[src/rtl/fixed_point_mul_pkg.sv]
// Shared helpers for the fixed-point multiplier: product width and
// saturation limits for a signed two's-complement word of a given width.
package fixed_point_mul_pkg;

    function automatic int prod_width(input int i1, input int f1,
                                      input int i2, input int f2);
        return i1 + i2 + f1 + f2;
    endfunction

    // Limits are returned 64 bits wide; callers size-cast to their own width.
    function automatic logic signed [63:0] sat_max(input int w);
        return (64'sd1 <<< (w - 1)) - 64'sd1;
    endfunction

    function automatic logic signed [63:0] sat_min(input int w);
        return -(64'sd1 <<< (w - 1));
    endfunction

endpackage

[src/rtl/fixed_point_saturate.sv]
// Combinational fraction realignment, range check and clamp from one signed
// Q-format to another, with positive/negative saturation flags.
module fixed_point_saturate
    import fixed_point_mul_pkg::*;
#(
    parameter int IN_W  = 11,
    parameter int IN_F  = 4,
    parameter int OUT_W = 8,
    parameter int OUT_F = 3
) (
    input  logic signed [IN_W-1:0]  value,
    output logic        [OUT_W-1:0] result,
    output logic                    overflow,
    output logic                    underflow
);

    localparam int D  = IN_F - OUT_F;
    // Working width holds the fully shifted value plus a spare sign bit, so the
    // range comparison is exact whether the output is wider or narrower.
    localparam int LW = IN_W + ((D < 0) ? -D : 0);
    localparam int AW = ((LW > OUT_W) ? LW : OUT_W) + 1;

    localparam logic signed [AW-1:0] MAX_V = AW'(sat_max(OUT_W));
    localparam logic signed [AW-1:0] MIN_V = AW'(sat_min(OUT_W));

    logic signed [AW-1:0] ext;
    logic signed [AW-1:0] aligned;

    assign ext = AW'(value);

    generate
        if (D > 0) begin : g_shr
            assign aligned = ext >>> D;
        end else if (D < 0) begin : g_shl
            assign aligned = ext <<< (-D);
        end else begin : g_keep
            assign aligned = ext;
        end
    endgenerate

    always_comb begin
        result    = aligned[OUT_W-1:0];
        overflow  = 1'b0;
        underflow = 1'b0;
        if (aligned > MAX_V) begin
            result   = MAX_V[OUT_W-1:0];
            overflow = 1'b1;
        end else if (aligned < MIN_V) begin
            result    = MIN_V[OUT_W-1:0];
            underflow = 1'b1;
        end
    end

endmodule

[src/rtl/fixed_point_mul.sv]
// Registered signed fixed-point multiplier: exact product, realigned and
// saturated to the output Q-format, one cycle of latency.
module fixed_point_mul
    import fixed_point_mul_pkg::*;
#(
    parameter int I1    = 3,
    parameter int F1    = 2,
    parameter int I2    = 4,
    parameter int F2    = 2,
    parameter int OUT_I = 5,
    parameter int OUT_F = 3
) (
    input  logic                      clk,
    input  logic                      rst,
    input  logic signed [I1+F1-1:0]   a,
    input  logic signed [I2+F2-1:0]   b,
    output logic [OUT_I+OUT_F-1:0]    out,
    output logic                      overflow,
    output logic                      underflow
);

    localparam int PW    = prod_width(I1, F1, I2, F2);
    localparam int OUT_W = OUT_I + OUT_F;

    logic signed [PW-1:0]    product;
    logic        [OUT_W-1:0] sat_result;
    logic                    sat_overflow;
    logic                    sat_underflow;

    // Both operands are sign-extended to the product width, which always holds
    // the exact result.
    assign product = PW'(a) * PW'(b);

    fixed_point_saturate #(
        .IN_W  (PW),
        .IN_F  (F1 + F2),
        .OUT_W (OUT_W),
        .OUT_F (OUT_F)
    ) u_saturate (
        .value     (product),
        .result    (sat_result),
        .overflow  (sat_overflow),
        .underflow (sat_underflow)
    );

    always_ff @(posedge clk or posedge rst) begin
        if (rst) begin
            out       <= '0;
            overflow  <= 1'b0;
            underflow <= 1'b0;
        end else begin
            out       <= sat_result;
            overflow  <= sat_overflow;
            underflow <= sat_underflow;
        end
    end

endmodule

[config.mk]
export PLATFORM = ihp-sg13g2
export DESIGN_NAME = fixed_point_mul
export DESIGN_NICKNAME = d
export VERILOG_FILES = /design/src/rtl/fixed_point_mul_pkg.sv /design/src/rtl/fixed_point_saturate.sv /design/src/rtl/fixed_point_mul.sv
export SDC_FILE = /design/constraint.sdc
export NUM_CORES = 1
export LEC_CHECK = 0
export BUFFER_PORTS_ARGS = -buffer_cell sg13g2_buf_2
export CAP_MARGIN = 5
export CELL_PAD_IN_SITES_DETAIL_PLACEMENT = 0
export CELL_PAD_IN_SITES_GLOBAL_PLACEMENT = 1
export CORE_ASPECT_RATIO = 1.25
export CORE_MARGIN = 20
export CORE_UTILIZATION = 49
export DETAILED_ROUTE_END_ITERATION = 12
export GPL_TIMING_DRIVEN = 0
export PLACE_DENSITY_LB_ADDON = 0.1
export SLEW_MARGIN = 30
export SYNTH_ARGS = -nofsm -noshare
export SYNTH_HDL_FRONTEND = slang
export SYNTH_SLANG_ARGS = --single-unit
[constraint.sdc]
create_clock -name clk -period 3.36 [get_ports clk]
set_clock_uncertainty 0.1 [all_clocks]
set_input_delay 0.168 -clock clk [delete_from_list [all_inputs] [get_ports clk]]
set_output_delay 0.168 -clock clk [all_outputs]
set_load 0.1 [all_outputs]
[ihp-sg13g2_excerpts/config.mk]
# From ihp-sg13g2/config.mk (excerpt)
# The design's config.mk overrides what is set with ?=.
export DONT_USE_CELLS += \
sg13g2_lgcp_1 \
sg13g2_sighold \
sg13g2_slgcp_1 \
sg13g2_dfrbp_2
export IO_PLACER_V ?= Metal2
export IO_PLACER_H ?= Metal3
export CORE_MARGIN ?= 17.5
export PLACE_DENSITY ?= 0.65
export MIN_ROUTING_LAYER    ?= Metal2
export MAX_ROUTING_LAYER    ?= Metal5
[ihp-sg13g2_excerpts/tech.lef]
# From ihp-sg13g2/lef/sg13g2_tech.lef (excerpt)
LAYER Metal1
  TYPE ROUTING ;
  DIRECTION HORIZONTAL ;
  PITCH 0.42 ;
  WIDTH 0.16 ;
END Metal1
LAYER Metal2
  TYPE ROUTING ;
  DIRECTION VERTICAL ;
  PITCH 0.48 ;
  WIDTH 0.20 ;
END Metal2
LAYER Metal3
  TYPE ROUTING ;
  DIRECTION HORIZONTAL ;
  PITCH 0.42 ;
  WIDTH 0.20 ;
END Metal3
LAYER Metal4
  TYPE ROUTING ;
  DIRECTION VERTICAL ;
  PITCH 0.48 ;
  WIDTH 0.20 ;
END Metal4
LAYER Metal5
  TYPE ROUTING ;
  DIRECTION HORIZONTAL ;
  PITCH 0.42 ;
  WIDTH 0.20 ;
END Metal5
# From ihp-sg13g2/lef/sg13g2_stdcell.lef (excerpt)
SITE CoreSite
  CLASS CORE ;
  SIZE 0.48 BY 3.78 ;
END CoreSite
[ihp-sg13g2_excerpts/setRC.tcl]
# From ihp-sg13g2/setRC.tcl (excerpt)
# Resistance in kohm and capacitance in pF, per um of wire. Final timing uses extracted values instead.
set_layer_rc -layer Metal2 -resistance 2.53519E-03 -capacitance 1.69121E-04
set_layer_rc -layer Metal3 -resistance 1.54329E-03 -capacitance 1.82832E-04
set_layer_rc -layer Metal4 -resistance 6.31424E-04 -capacitance 1.66454E-04
set_layer_rc -layer Metal5 -resistance 6.84051E-04 -capacitance 8.57431E-05
set_wire_rc -signal -resistance 2.07259E-03 -capacitance 1.73072E-04
set_wire_rc -clock -resistance 2.48603E-03 -capacitance 1.44812E-04
[ihp-sg13g2_excerpts/cells.lib]
/* An excerpt, not the whole library; the values are those that the flow read. Cells: for some kinds
   of gate, the type with the most total area after synthesis of the first run. Some cells of the
   worst setup path after layout of the first run are included. Some of that path's arcs have their
   delay table, with only the index points near the path's slews and loads. Where several tables fit
   an arc's edges, the slowest sets its delay; tables that set no delay on this path are left out.
   Further tables are examples, with their first few index points only. Other cells, attributes and
   tables are omitted. */
/* ihp-sg13g2/lib/sg13g2_stdcell_typ_1p20V_25C.lib */
library (sg13g2_stdcell_typ_1p20V_25C) {
  delay_model : table_lookup;
  capacitive_load_unit (1,pf);
  leakage_power_unit : "1pW";
  time_unit : "1ns";
  voltage_unit : "1V";
  input_threshold_pct_fall : 50;
  input_threshold_pct_rise : 50;
  nom_temperature : 25;
  nom_voltage : 1.2;
  output_threshold_pct_fall : 50;
  output_threshold_pct_rise : 50;
  slew_lower_threshold_pct_fall : 20;
  slew_lower_threshold_pct_rise : 20;
  slew_upper_threshold_pct_fall : 80;
  slew_upper_threshold_pct_rise : 80;
  operating_conditions (sg13g2_stdcell_typ_1p20V_25C) {
    process : 1;
    temperature : 25;
    voltage : 1.2;
  }
  lu_table_template (TIMING_DELAY_7x7ds1) {
    variable_1 : input_net_transition;
    variable_2 : total_output_net_capacitance;
  }
  power_lut_template (passive_POWER_7x1ds1) {
    variable_1 : input_transition_time;
  }
  cell (sg13g2_a22oi_1) {
    area : 10.8486;
    pin (Y) {
      direction : "output";
      function : "!((A1*A2)+(B1*B2))";
      timing () {
        related_pin : "A2";
        timing_sense : negative_unate;
        timing_type : combinational;
        when : "(A1 * B1)";
        cell_fall (TIMING_DELAY_7x7ds1) {
          index_1 ("0.174, 0.3294, 0.6408");
          index_2 ("0.001, 0.0234, 0.039");
          values ( \
            "0.0991092, 0.213344, 0.280313", \
            "0.128457, 0.267354, 0.341973", \
            "0.169431, 0.35269, 0.443231" \
          );
        }
      }
    }
    pin (A1) {
      direction : "input";
      capacitance : 0.00310361;
    }
    pin (A2) {
      direction : "input";
      capacitance : 0.00309569;
    }
    pin (B1) {
      direction : "input";
      capacitance : 0.00303787;
    }
    pin (B2) {
      direction : "input";
      capacitance : 0.00301539;
    }
  }
  cell (sg13g2_buf_8) {
    area : 23.5872;
    pin (X) {
      direction : "output";
      function : "A";
      timing () {
        related_pin : "A";
        timing_sense : positive_unate;
        timing_type : combinational;
        cell_rise (TIMING_DELAY_7x7ds1) {
          index_1 ("0.0966, 0.174, 0.3294");
          index_2 ("0.001, 0.1872");
          values ( \
            "0.0936785, 0.167695", \
            "0.118276, 0.194256", \
            "0.153844, 0.234287" \
          );
        }
      }
    }
    pin (A) {
      direction : "input";
      capacitance : 0.00856578;
    }
  }
  cell (sg13g2_dfrbpq_1) {
    area : 48.9888;
    cell_leakage_power : 510.516;
    pin (Q) {
      direction : "output";
      function : "IQ";
    }
    pin (CLK) {
      direction : "input";
      capacitance : 0.00276968;
      internal_power () {
        rise_power (passive_POWER_7x1ds1) {
          index_1 ("0.0186, 0.0966, 0.174");
          values ( \
            "0.0110468, 0.0106605, 0.0106869" \
          );
        }
      }
    }
    pin (D) {
      direction : "input";
      capacitance : 0.00141962;
    }
    pin (RESET_B) {
      direction : "input";
      capacitance : 0.00508666;
    }
    ff (IQ,IQN) {
      clear : "RESET_B'";
      clocked_on : "CLK";
      next_state : "D";
    }
  }
  cell (sg13g2_nand2_1) {
    area : 7.2576;
    pin (Y) {
      direction : "output";
      function : "!(A*B)";
      timing () {
        related_pin : "B";
        timing_sense : negative_unate;
        timing_type : combinational;
        cell_fall (TIMING_DELAY_7x7ds1) {
          index_1 ("0.0966, 0.174, 0.3294, 0.6408");
          index_2 ("0.001, 0.0234");
          values ( \
            "0.0596944, 0.16506", \
            "0.0739712, 0.196359", \
            "0.0923331, 0.247586", \
            "0.116725, 0.327295" \
          );
        }
      }
    }
    pin (A) {
      direction : "input";
      capacitance : 0.00288593;
    }
    pin (B) {
      direction : "input";
      capacitance : 0.00297812;
    }
  }
  cell (sg13g2_o21ai_1) {
    area : 9.072;
    cell_leakage_power : 126.64;
    pin (Y) {
      direction : "output";
      function : "!((A1+A2)*B1)";
      timing () {
        related_pin : "A1";
        timing_sense : negative_unate;
        timing_type : combinational;
        cell_rise (TIMING_DELAY_7x7ds1) {
          index_1 ("0.0186, 0.0966, 0.174");
          index_2 ("0.001, 0.0234, 0.039");
          values ( \
            "0.0668415, 0.223627, 0.330984", \
            "0.0953483, 0.256032, 0.363672", \
            "0.113884, 0.283765, 0.391799" \
          );
        }
      }
    }
    pin (A1) {
      direction : "input";
      capacitance : 0.00337155;
    }
    pin (A2) {
      direction : "input";
      capacitance : 0.0033406;
    }
    pin (B1) {
      direction : "input";
      capacitance : 0.00320963;
    }
  }
  cell (sg13g2_xnor2_1) {
    area : 14.5152;
    cell_leakage_power : 194.767;
    pin (Y) {
      direction : "output";
      function : "!(A^B)";
      timing () {
        related_pin : "A";
        timing_sense : non_unate;
        timing_type : combinational;
        cell_rise (TIMING_DELAY_7x7ds1) {
          index_1 ("0.0966, 0.174, 0.3294");
          index_2 ("0.001, 0.0234");
          values ( \
            "0.0819378, 0.218583", \
            "0.0990472, 0.246367", \
            "0.12188, 0.295512" \
          );
        }
      }
      timing () {
        related_pin : "B";
        timing_sense : non_unate;
        timing_type : combinational;
        cell_rise (TIMING_DELAY_7x7ds1) {
          index_1 ("0.0186, 0.0966, 0.174");
          index_2 ("0.001, 0.0234, 0.039");
          values ( \
            "0.04714, 0.18021, 0.270233", \
            "0.0754391, 0.216223, 0.306536", \
            "0.0931871, 0.250497, 0.341779" \
          );
        }
      }
    }
    pin (A) {
      direction : "input";
      capacitance : 0.00562179;
    }
    pin (B) {
      direction : "input";
      capacitance : 0.00508831;
    }
  }
  cell (sg13g2_xor2_1) {
    area : 14.5152;
    pin (X) {
      direction : "output";
      function : "(A^B)";
      timing () {
        related_pin : "B";
        timing_sense : positive_unate;
        timing_type : combinational;
        when : "!A";
        cell_rise (TIMING_DELAY_7x7ds1) {
          index_1 ("0.174, 0.3294, 0.6408");
          index_2 ("0.001, 0.0234");
          values ( \
            "0.127468, 0.258204", \
            "0.158904, 0.289961", \
            "0.203132, 0.33678" \
          );
        }
      }
    }
    pin (A) {
      direction : "input";
      capacitance : 0.00574527;
    }
    pin (B) {
      direction : "input";
      capacitance : 0.00513561;
    }
  }
}
# ---- Yosys cells after proc, flatten, opt, wreduce, memory -nomap -nowiden
# Index checks and enable logic that the tools add are counted.
dict set report totals {
  regBits 10
  word_cells 11
}
dict set report op_classes {
  n_mul 1
  magnitude_cmp 2
  mux 5
}
# op count
set op_table {}
lappend op_table {{$mux W8} 2}
lappend op_table {{$mul A5 B6 Y11} 1}
lappend op_table {{$gt A10 B8 Y1 const B} 1}
lappend op_table {{$lt A10 B8 Y1 const B} 1}
lappend op_table {{$mux W1} 3}

# ---- Logic depth before layout (Yosys ltp)
# Gate-level depths: netlist of the first run.
dict set report depth {
  ltp_word 4
  depth_mapped 14
}

# ---- Hierarchy
# A second synthesis of the first run with hierarchy kept.
dict set report hier_totals {
  hier_cells 318
  area_unflattened_um2 3679.2
}
# mod n_inst cells_each area_per_inst_um2 seq_area_each_um2
set by_module_without_submodules {}
lappend by_module_without_submodules {fixed_point_mul 1 289 3338.1 489.9}
lappend by_module_without_submodules {fixed_point_saturate 1 29 341.1 0.0}

# ---- Worst setup path before layout of the first run
# No wires, ideal clock.
dict set report synth_timing {
  path_kind {input-to-reg}
  startpoint {input a[3]}
  endpoint {register out[0]}
  setup_ns 0.125
  t_arrival_ns 1.677
  required_time_ns 3.135
  path_slack_ns 1.458
  stages 13
  path_cell_list {buf_8 > and2_2 > xnor2_1 > a221oi_1 > mux2_1 > nand4_1 > xnor2_1 > and2_2 > a21o_1 > a21o_1 > o21ai_1 > buf_2 > o21ai_1}
}
dict set report synth_between {
  elab_chain_cells 4
  elab_cells_between_ends 5
}
# element line_no
set synth_lines {}
lappend synth_lines {{start, declared} fixed_point_mul.sv:15} ;# input logic signed [I1+F1-1:0] a,
lappend synth_lines {{$mul A5 B6 Y11 (*)} fixed_point_mul.sv:32} ;# assign product = PW'(a) * PW'(b);
lappend synth_lines {{$lt A10 B8 Y1} fixed_point_saturate.sv:48} ;# end else if (aligned < MIN_V) begin
lappend synth_lines {{$mux W8} fixed_point_saturate.sv:48}
lappend synth_lines {{$mux W8 (*)} fixed_point_saturate.sv:45} ;# if (aligned > MAX_V) begin
lappend synth_lines {{via sat_result[0]} fixed_point_mul.sv:26} ;# logic [OUT_W-1:0] sat_result;
lappend synth_lines {{end signal, assigned} fixed_point_mul.sv:52} ;# out <= sat_result;
lappend synth_lines {{end, declared} fixed_point_mul.sv:17} ;# output logic [OUT_I+OUT_F-1:0] out,
# The timed path passes the listed nets; every way through them passes the cells marked *.

# ---- Worst setup path after layout of the first run
dict set report layout_timing {
  startpoint {input a[2]}
  endpoint {register out[5]}
}
# Same word-level chain as after synthesis.

# ---- The excerpt's cells in the synthesized netlist of the first run
# cell_type count total_area_um2
set synth_cell_usage {}
lappend synth_cell_usage {dfrbpq_1 10 489.9}
lappend synth_cell_usage {xnor2_1 29 420.9}
lappend synth_cell_usage {o21ai_1 39 353.8}
lappend synth_cell_usage {nand2_1 32 232.2}
lappend synth_cell_usage {xor2_1 8 116.1}
lappend synth_cell_usage {buf_8 3 70.8}
lappend synth_cell_usage {a22oi_1 4 43.4}
lappend synth_cell_usage {{other types (26)} 156 1500.5}
lappend synth_cell_usage {total 281 3227.7}

# ---- Slew, load and delay along the final worst setup path of the first run
# Extracted parasitics: loads include the wires, and delays are computed at the effective capacitance, not at the whole load.
dict set report layout_launch {
  path_kind {input-to-reg}
  input_arrival_ns 0.1680
}
# cell_type pins edges wire_delay_in_ns in_slew_ns load_pF cell_delay_ns
set layout_arcs {}
lappend layout_arcs {buf_4 {A to X} {rise to rise} 0.0000 0.0001 0.0111 0.0692}
lappend layout_arcs {buf_1 {A to X} {rise to rise} 0.0000 0.0275 0.0422 0.1710}
lappend layout_arcs {buf_8 {A to X} {rise to rise} 0.0004 0.1768 0.0172 0.1255}
lappend layout_arcs {buf_1 {A to X} {rise to rise} 0.0002 0.0296 0.0484 0.1893}
lappend layout_arcs {nand2_1 {B to Y} {rise to fall} 0.0009 0.2016 0.0181 0.1752}
lappend layout_arcs {o21ai_1 {A1 to Y} {fall to rise} 0.0001 0.1355 0.0292 0.3099}
lappend layout_arcs {xor2_1 {B to X} {rise to rise} 0.0006 0.3128 0.0058 0.1835}
lappend layout_arcs {xnor2_1 {B to Y} {rise to rise} 0.0000 0.0936 0.0191 0.1879}
lappend layout_arcs {xnor2_1 {A to Y} {rise to rise} 0.0003 0.1990 0.0167 0.2089}
lappend layout_arcs {a22oi_1 {A2 to Y} {rise to fall} 0.0001 0.1751 0.0039 0.1143}
lappend layout_arcs {a21o_1 {A2 to X} {fall to fall} 0.0000 0.0752 0.0201 0.1784}
lappend layout_arcs {o21ai_1 {A1 to Y} {fall to rise} 0.0004 0.0786 0.0032 0.1047}
lappend layout_arcs {buf_2 {A to X} {rise to rise} 0.0000 0.0720 0.0356 0.1349}
lappend layout_arcs {o21ai_1 {B1 to Y} {rise to fall} 0.0007 0.0822 0.0032 0.0583}
dict set report layout_capture {
  t_arrival_ns 2.3828
  required_time_ns 3.3037
  path_slack_ns 0.9210
}

==> results.ini, run 1 <==
[clocking]
cts_setup_buffers=0
cts.sinks=10
clk_pin_slew_ps=40
cts_hold_buf=0
cts_tree=done
cts_resized=0
cts-root-buf=buf_4
ctsHtreeMaxLevel=1
cts_buffer_depth=2
numCtsBuffers=3

[placement]
portBuffers=19
place_congestion=0.4832
dp_hpwl_microns=5782
dp_slack_ps=774.9

[finish]
area_growth_pct=10.06
nets=333
num_antenna_cells=0
drive_gt1_share_pct=11.32

[global_routing]
grtUsageTotal_pct=6.544
grt_pass1_vias=1883
metal3_usage_pct=8.783
grt_busiest_layer=Metal2
grtUsagemetal4_pct=0.2245
use_metal2_pct=18.31
grt_max_degree=9
grt_pass1_wl_microns=11250
antenna_found_initial=0
gr-total-overflow=0

[outcome]
status=complete, no violations

[setup_path]
cp-start-kind=input port
cp_common_cell=o21ai_1
end_kind=register
critPathArrivalTime_ps=2380
crit_chain=buf_4 > buf_1 > buf_8 > buf_1 > nand2_1 > o21ai_1 > xor2_1 > xnor2_1 > xnor2_1 > a22oi_1 > a21o_1 > o21ai_1 > buf_2 > o21ai_1
critPathBufInv=5
slowest_delay_ps=310
cp_top_family=compound AO/OA/AOI/OAI gates
crit_type=input port to register
cp_slowest_cell=o21ai_1
required_ps=3300
crit_fanout=8

[timing]
fmax_ghz=0.4100
period_minus_slack_ps=2439
worst_slack_ps=921.0
rsz0062_at_grt=no
tightestPinTransition_ps=383.3
fin_setup_tns_ps=0
finalHoldViolCount=0
final.period_utilization_pct=72.59
finalSetupViolCount=0
slew_headroom_pct=84.72
final_max_slew_viol_count=0
drv_fanout=0

[drt]
wire_per_inst_microns=21.63
vias=2001
ant_nets=0
wl_metal3_microns=2715
drt_iter0_drc=183
wirelength_microns=6878
wirelength_metal2_microns=3797
viasPerCell=6.292
dr_wl_metal4_microns=365
drt-pass1-iter-count=4
drc=0

[power]
cellPowerDensity_mw_per_mm2=201.1
pwr-share-clk_pct=7.8
max-vdd-ir-drop_v=0.001029
sw_frac_of_total_pct=46.83
p_int_w=0.0003797
power_leakage_nw=180.1
p_sw_w=0.0003346
combPwrFrac_pct=60.5
p_seq_share_pct=31.7

[synth]
synth_area_per_cell_sq_um=11.49
ys_ff_latch=10
synth.top_cells.by_area=dfrbpq_1 15%, xnor2_1 13%, o21ai_1 11%
synth_flop_cell=dfrbpq_1
syn-num-nets=294
syn_inst=281
ys_seq_area_share_pct=15.18
synth_top_area_share_pct=15.18
syn_area_sq_mm=0.003228
ys_types=33
synth_top_cell_by_area=dfrbpq_1
yosysMostFrequentCell=o21ai_1
synth_common_cells=39 x o21ai_1, 32 x nand2_1, 29 x xnor2_1
synth-warning-count=1

[die]
fp.dieH_microns=130.7
ios=23
start_util_pct=51.57
rows=23
core_sq_mm=0.006260
die_x_microns=112.6
taps=0
design.die.area_sq_mm=0.01472

[worst_hold_path]
worstHoldPathType=input port to asynchronous set/reset pin

[run]
cap_viol_max_count=0

-- sequential cells by signal, summed over array words and instances (netlist names) --
signal     cells
underflow      1
overflow       1
out            8
-- through the flow --
step                      area, sq um  util (%)  hold WS (ps)   power, W  std cells
after floorplan                  3228         -         295.1  0.0005759        281
after global placement           3400     54.32         405.4  0.0006540        300
after detailed placement         3509     56.06         298.5  0.0006610        315
after CTS                        3553     56.75         127.1  0.0007171        318
after global routing             3553     56.75         136.4  0.0007525        318
final                            3553     56.75         128.3  0.0007145        318
-- final timing paths --
| kind | startpoint | end | slack, ps | depth (start not counted) |
|---|---|---|---|---|
| max in group asynchronous | rst | out[2]$_DFF_PP0_ | 2760 | 3 |
| worst min-delay path | rst | underflow$_DFF_PP0_ | 130 | 2 |
| min in group clk | b[1] | out[0]$_DFF_PP0_ | 270 | 5 |
| worst max-delay path | a[2] | out[5]$_DFF_PP0_ | 920 | 14 |
-- routing by layer --
metal   up-vias  share of wire, %
Metal1     1060                 -
Metal2      866                55
Metal3       75                39
Metal4        0               5.3
Metal5        -                 0
-- kinds of logic (layout without fill, tap and decap cells) --
kind of cell,after synthesis,after routing,synth area share (%)
simple gates,122,122,34.12
compound gates,82,82,25.01
xor+xnor,37,37,16.64
buf+inv,28,65,7.926
flops,10,10,15.18
mux,2,2,1.124
-- power by group through the flow --
stage | clock network (W) | logic [W] | registers [W]
finish | 0.0000555 | 0.000433 | 0.000226
global route | 0.0000596 | 0.000465 | 0.000228
CTS | 0.0000568 | 0.000434 | 0.000227
detailed placement | 0 | 0.000432 | 0.000229
global placement | 0 | 0.000426 | 0.000228
floorplan | 0 | 0.000190 | 0.000386
-- cells in the final DEF, fill, tap and decap left out --
cell type,netlist,final
dfrbpq_1,10,10
nor3_1,7,7
buf_8,3,3
a21o_1,8,8
nor2b_1,8,8
a21oi_1,26,26
nor2b_2,1,1
xor2_1,8,8
or4_1,1,1
nand4_1,7,7
a221oi_1,5,5
mux2_1,2,2
nand2b_1,9,9
nand3b_1,1,1
a22oi_1,4,4
buf_1,10,25
or2_1,6,6
inv_2,1,1
nand2_2,1,1
nand2_1,32,32
nor2_2,1,1
and2_1,13,13
o21ai_1,39,39
inv_1,9,9
buf_2,3,22
or3_1,7,7
and2_2,2,2
nor4_1,2,2
nand3_1,13,13
buf_4,2,5
xnor2_1,29,29
nor2_1,9,9
and3_1,2,2
-- area by class of cell --
class	instances	area [sq um]
Buffer	18	199.6
Multi-Input combinational cell	243	2482
Inverter	10	56.25
Fill cell	391	2707
Timing Repair Buffer	34	281.2
Clock buffer	3	43.55
Sequential cell	10	489.9
No activity file was read; power rests on OpenSTA's default activity.
==> run 2, diff against run 1 <==
--- a/config.mk
+++ b/config.mk
@@ -11,7 +11,7 @@
 export CELL_PAD_IN_SITES_GLOBAL_PLACEMENT = 1
 export CORE_ASPECT_RATIO = 1.25
 export CORE_MARGIN = 20
-export CORE_UTILIZATION = 49
+export CORE_UTILIZATION = 41
 export DETAILED_ROUTE_END_ITERATION = 12
 export GPL_TIMING_DRIVEN = 0
 export PLACE_DENSITY_LB_ADDON = 0.1
==> constraint.sdc (replaced) <==
create_clock -name clk -period 2.1 [get_ports clk]
set_clock_uncertainty 0.1 [all_clocks]
set_input_delay 0.105 -clock clk [delete_from_list [all_inputs] [get_ports clk]]
set_output_delay 0.105 -clock clk [all_outputs]
set_load 0.1 [all_outputs]
==> run 2 against run 1 <==
Against the previous run: worst setup slack got worse by 770 ps; sequential share of layout area decreased by 1.3 points; clock power increased by 58%; total power increased by 68%; combinational power increased by 74%; clock-buffer cell count unchanged; critical path depth increased by 2; non-clock buffer count increased by 29; sequential power increased by 61%; cell area increased by 10%; via count increased by 6.0%; largest cell class unchanged.
==> results.ini, run 2 (synthesis results as in run 1) <==
[worst_hold_path]
worstHoldPathType=input port to asynchronous set/reset pin  ; unchanged

[finish]
fill_cells=498  ; was 391
regMostFlops=out  ; unchanged
nets=362  ; was 333
drive_gt1_share_pct=18.73  ; was 11.32%
area_growth_pct=21.59  ; was 10.06%
top_regs=out (8), overflow (1), underflow (1)  ; unchanged
largest_reg_flops=8  ; unchanged
layout_common_cells=39 x o21ai_1, 36 x buf_1, 31 x buf_2, 30 x nand2_1, 29 x xnor2_1  ; was 39 x o21ai_1, 32 x nand2_1, 29 x xnor2_1, 26 x a21oi_1, 25 x buf_1
num_antenna_cells=0  ; unchanged
final_common_cell=o21ai_1  ; unchanged

[drt]
wirelength_microns=7671  ; was 6878 microns
drc=0  ; unchanged
drt-pass1-iter-count=4  ; unchanged
drt_iter0_drc=183  ; unchanged
vias=2121  ; was 2001
wire_per_inst_microns=22.11  ; was 21.63 microns
ant_nets=0  ; unchanged
viasPerCell=6.112  ; was 6.292

[clocking]
numCtsBuffers=3  ; unchanged
cts-root-buf=buf_4  ; unchanged
cts_tree=done  ; unchanged
cts_buffer_depth=2  ; unchanged
ctsHtreeMaxLevel=1  ; unchanged
cts.sinks=10  ; unchanged
clk_pin_slew_ps=40  ; about the same

[die]
die_x_microns=119.4  ; was 112.6 microns
ios=23  ; unchanged
rows=25  ; was 23
taps=0  ; unchanged
start_util_pct=43.13  ; was 51.57%
fp.dieH_microns=139.2  ; was 130.7 microns
core_sq_mm=0.007484  ; was 0.006260 sq mm
design.die.area_sq_mm=0.01661  ; was 0.01472 sq mm

[timing]
period_minus_slack_ps=1946
rsz0062_at_grt=no  ; unchanged
worst_slack_ps=153.5  ; was 921.0 ps
tightestPinTransition_ps=230.3  ; was 383.3 ps
finalHoldViolCount=0  ; unchanged
finalSetupViolCount=0  ; unchanged
final_max_slew_viol_count=0  ; unchanged
final.period_utilization_pct=92.69
finalHoldWorstSlack_ps=81.34  ; was 128.3 ps
drv_fanout=0  ; unchanged
fmax_ghz=0.5138
slew_headroom_pct=90.82  ; was 84.72%

[global_routing]
antenna_found_initial=0  ; unchanged
gr-total-overflow=0  ; unchanged
grt_pass1_vias=2009  ; was 1883
grt_max_degree=9  ; unchanged
grtUsageTotal_pct=6.238  ; was 6.544%
grt_pass1_wl_microns=12260  ; was 11250 microns

[setup_path]
cp-start-kind=input port  ; unchanged
cp-startpoint=b[1]  ; was a[2]
crit_chain=buf_2 > buf_4 > buf_4 > nand2_2 > buf_1 > o21ai_1 > nand3_1 > a21oi_1 > or2_1 > xnor2_1 > and2_2 > a21o_1 > a21o_2 > o21ai_1 > buf_4 > o21ai_1  ; was buf_4 > buf_1 > buf_8 > buf_1 > nand2_1 > o21ai_1 > xor2_1 > xnor2_1 > xnor2_1 > a22oi_1 > a21o_1 > o21ai_1 > buf_2 > o21ai_1
crit_end=out[1]$_DFF_PP0_  ; was out[5]$_DFF_PP0_
slowest_delay_ps=180  ; was 310 ps
crit_fanout=8  ; unchanged
critPathArrivalTime_ps=1890  ; was 2380 ps
cp_slowest_cell=nand3_1  ; was o21ai_1
crit_type=input port to register  ; unchanged
end_kind=register  ; unchanged
required_ps=2040  ; was 3300 ps

[placement]
portBuffers=19  ; unchanged
dp_slack_ps=-461.1  ; was 774.9 ps
dp_hpwl_microns=6029  ; was 5782 microns
place_congestion=0.4796  ; was 0.4832

[power]
max-vdd-ir-drop_v=0.001661  ; was 0.001029 V
power_leakage_nw=233.4  ; was 180.1 nW
cellPowerDensity_mw_per_mm2=306.5  ; was 201.1 mW/mm^2

[outcome]
status=complete, no violations  ; unchanged

[run]
cap_viol_max_count=0  ; unchanged

[run 2: changes by cell type in the layout (fill, tap and decap cells not counted), sizes merged]
cell	previous run	this run
buf	55	84
[run 2: stage by stage]
step	total power [W]	utilization [%]	std cells	setup TNS [ps]	instance area (sq um)
global route	0.001267	52.44	347	0	3925
detailed placement	0.001062	46.88	315	-4341	3509
finish	0.001203	52.44	347	0	3925
CTS	0.001164	48.65	327	0	3642
floorplan	0.0009215	-	281	0	3228
global placement	0.001051	45.43	300	-759.2	3400
[run 2: area by class of cell]
class	count	area [sq um]	area share [%]
inverters	10	59.88	1.526
clock buffers	3	43.55	1.110
multi-input cells	243	2540	64.72
repair buffers	63	566.1	14.42
plain buffers	18	225.0	5.733
flip-flops and latches	10	489.9	12.48
[run 2: power by group]
group          internal, W  switching, W
clock            0.0000522     0.0000351
combinational     0.000241      0.000510
sequential        0.000354    0.00000982
[run 2: how the worst min path moves through the flow]
stage | endpoint | startpoint | slack [ps] | cells after the start
CTS | overflow$_DFF_PP0_ | rst | 80 | 2
global route | overflow$_DFF_PP0_ | rst | 100 | 2
floorplan | out[1]$_DFF_PP0_ | a[1] | 230 | 4
global placement | overflow | overflow$_DFF_PP0_ | 340 | 1
detailed placement | overflow$_DFF_PP0_ | rst | 240 | 2
finish | overflow$_DFF_PP0_ | rst | 80 | 2
[run 2: layer usage]
metal / GRT usage (%) / routed length [microns] / vias up
Metal4: 0 / 293 / 0
Metal1: - / - / 1113
Metal2: 17.47 / 4383 / 963
Metal3: 8.565 / 2994 / 45
Metal5: 0 / 0 / -
[run 2: critical path: cells and delay by family]
family / cells / cell delay (ps)
AOI/OAI and AO/OA: 6 / 670
and+or+nand+nor: 4 / 510
buffers and inverters: 5 / 500
xor gates and xnor gates: 1 / 110
[run 2: what timing repair did]
item | in CTS | in global routing
pin swaps | 6 | 30
hold buffers | 0 | 0
gates resized for setup | 9 | 28
cloned | 0 | 0
setup buffers | 9 | 20
endpoints found under the setup margin | 10 | 10
==> run 3, diff against run 2 <==
==> constraint.sdc (replaced) <==
create_clock -name clk -period 2.1 [get_ports clk]
set_clock_uncertainty 0.1 [all_clocks]
set_input_delay 0.21 -clock clk [delete_from_list [all_inputs] [get_ports clk]]
set_output_delay 0.21 -clock clk [all_outputs]
set_load 0.1 [all_outputs]
==> run 3 against run 2 <==
Against the previous run: non-clock buffer count rose by 15; sequential cell count stayed put; first-iteration DRC count decreased by 49%; highest routed layer unchanged; sequential share of layout area shrank 1.2 points; utilization grew 5.4 points; global-route usage is essentially flat; worst setup slack worse by 57 ps; die area did not move.
==> results.ini, run 3 (synthesis results as in run 1) <==
[outcome]
status=complete, no violations  ; unchanged

[power]
p_sw_w=0.0005695  ; was 0.0005553 W
p_seq_share_pct=28.9  ; was 30.2%
power_leakage_nw=222.5  ; was 233.4 nW
cellPowerDensity_mw_per_mm2=290.6  ; was 306.5 mW/mm^2
sw_frac_of_total_pct=45.31  ; was 46.16%
max-vdd-ir-drop_v=0.001665  ; was 0.001661 V
pwr-share-clk_pct=7.0  ; was 7.3%
p_int_w=0.0006872  ; was 0.0006474 W
combPwrFrac_pct=64.1  ; was 62.5%

[finish]
nets=377  ; was 362
top_regs=out (8), overflow (1), underflow (1)  ; unchanged
finalNonFillerCells=362  ; was 347
area_growth_pct=34.01  ; was 21.59%
layout_common_cells=45 x buf_1, 39 x o21ai_1, 29 x nand2_1, 29 x xnor2_1, 27 x buf_2  ; was 39 x o21ai_1, 36 x buf_1, 31 x buf_2, 30 x nand2_1, 29 x xnor2_1
drive_gt1_share_pct=21.27  ; was 18.73%
regMostFlops=out  ; unchanged
final_common_cell=buf_1  ; was o21ai_1
largest_reg_flops=8  ; unchanged
num_antenna_cells=0  ; unchanged

[placement]
dp.cells=315  ; unchanged
dp_hpwl_microns=6029  ; unchanged
place_congestion=0.4796  ; unchanged
portBuffers=19  ; unchanged

[drt]
drt_iter0_drc=94  ; was 183
wire_per_inst_microns=21.71  ; was 22.11 microns
vias=2208  ; was 2121
viasPerCell=6.099  ; was 6.112
drt-pass1-iter-count=4  ; unchanged
ant_nets=0  ; unchanged
drc=0  ; unchanged
wirelength_microns=7860  ; was 7671 microns

[die]
fp.dieH_microns=139.2  ; unchanged
start_util_pct=43.13  ; unchanged
design.die.area_sq_mm=0.01661  ; unchanged
taps=0  ; unchanged
die_x_microns=119.4  ; unchanged
rows=25  ; unchanged
core_sq_mm=0.007484  ; unchanged
ios=23  ; unchanged

[timing]
final.period_utilization_pct=95.38  ; was 92.69%
fmax_ghz=0.4992  ; was 0.5138 GHz
finalSetupViolCount=0  ; unchanged
tightestPinTransition_ps=224.2  ; was 230.3 ps
slew_headroom_pct=91.06  ; was 90.82%
fin_setup_tns_ps=0  ; unchanged
finalHoldWorstSlack_ps=186.1  ; was 81.34 ps
period_minus_slack_ps=2003  ; was 1946 ps
final_max_slew_viol_count=0  ; unchanged
drv_fanout=0  ; unchanged
finalHoldViolCount=0  ; unchanged

[setup_path]
crit_fanout=8  ; unchanged
cp.depth=16  ; unchanged
critPathArrivalTime_ps=1940  ; was 1890 ps
cp_top_family=buffers and inverters  ; was compound AO/OA/AOI/OAI gates
crit_chain=buf_2 > buf_1 > buf_4 > nor4_2 > a221oi_1 > buf_2 > nand4_1 > and3_1 > o21ai_1 > buf_1 > buf_1 > a221oi_1 > o21ai_1 > and2_1 > a21oi_2 > o21ai_1  ; was buf_2 > buf_4 > buf_4 > nand2_2 > buf_1 > o21ai_1 > nand3_1 > a21oi_1 > or2_1 > xnor2_1 > and2_2 > a21o_1 > a21o_2 > o21ai_1 > buf_4 > o21ai_1
end_kind=register  ; unchanged
critPathBufInv=6  ; was 5
slowest_delay_ps=170  ; was 180 ps
required_ps=2040  ; about the same
crit_type=input port to register  ; unchanged
cp_slowest_cell=o21ai_1  ; was nand3_1
cp-start-kind=input port  ; unchanged

[clocking]
numCtsBuffers=3  ; unchanged
cts_hold_buf=0  ; unchanged
cts-root-buf=buf_4  ; unchanged
cts_tree=done  ; unchanged
cts.sinks=10  ; unchanged
cts_buffer_depth=2  ; unchanged
clk_pin_slew_ps=40  ; about the same
ctsHtreeMaxLevel=1  ; unchanged

[global_routing]
grt_pass1_wl_microns=12310  ; was 12260 microns
grtUsageTotal_pct=6.269  ; was 6.238%
antenna_found_initial=0  ; unchanged
gr-total-overflow=0  ; unchanged
grt_pass1_vias=2030  ; was 2009
grt_max_degree=9  ; unchanged

[run]
cap_viol_max_count=0  ; unchanged

[worst_hold_path]
worstHoldPathType=input port to asynchronous set/reset pin  ; unchanged

-- run 3: cell count changes in the layout (fill, tap and decap cells not counted), sizes merged --
cell  before  now
buf       84   99
-- run 3: worst max path at each step --
stage | from | end | slack, ps
final | b[0] | out[6]$_DFF_PP0_ | 100
after global routing | b[0] | out[1]$_DFF_PP0_ | -80
after CTS | a[2] | out[1]$_DFF_PP0_ | 4
after detailed placement | a[2] | out[1]$_DFF_PP0_ | -570
after global placement | b[2] | out[0]$_DFF_PP0_ | -200
after floorplan | a[3] | out[0]$_DFF_PP0_ | 160
-- run 3: cell type report --
type,count,area [sq um]
multi-input cells,243,2571
fillers,458,3159
clock buffers,3,43.55
inverters,10,59.88
repair buffers,79,881.8
plain buffers,17,279.4
flip-flops and latches,10,489.9
-- run 3: timing repair --
item | 4_1_cts | 5_1_grt
gates resized for setup | 19 | 48
setup endpoints to repair | 10 | 10
setup buffers | 15 | 30
hold endpoints to repair | 0 | 0
pin swaps | 13 | 46
-- run 3: power by group through the flow --
| stage | clock [W] | sequential, W | combinational (W) |
|---|---|---|---|
| floorplan | 0 | 0.000618 | 0.000303 |
| global placement | 0 | 0.000366 | 0.000685 |
| detailed placement | 0 | 0.000367 | 0.000695 |
| CTS | 0.0000914 | 0.000364 | 0.000725 |
| global route | 0.0000971 | 0.000366 | 0.000859 |
| finish | 0.0000877 | 0.000364 | 0.000806 |
-- run 3: through the flow --
step / cell area [sq um] / total power [W] / setup WS (ps) / util [%]
2_1_floorplan: 3228 / 0.0009215 / 156.4 / -
3_3_place_gp: 3400 / 0.001051 / -202.6 / 45.43
3_5_place_dp: 3509 / 0.001062 / -566.1 / 46.88
4_1_cts: 3736 / 0.001180 / 4.465 / 49.92
5_1_grt: 4326 / 0.001322 / -79.20 / 57.79
6_report: 4326 / 0.001257 / 96.99 / 57.79
-- run 3: routing by layer --
metal	routed length (microns)	up-vias	global-route usage (%)
Metal5	0	-	0
Metal3	3023	72	8.587
Metal4	298	0	0
Metal1	-	1153	-
Metal2	4538	983	17.58
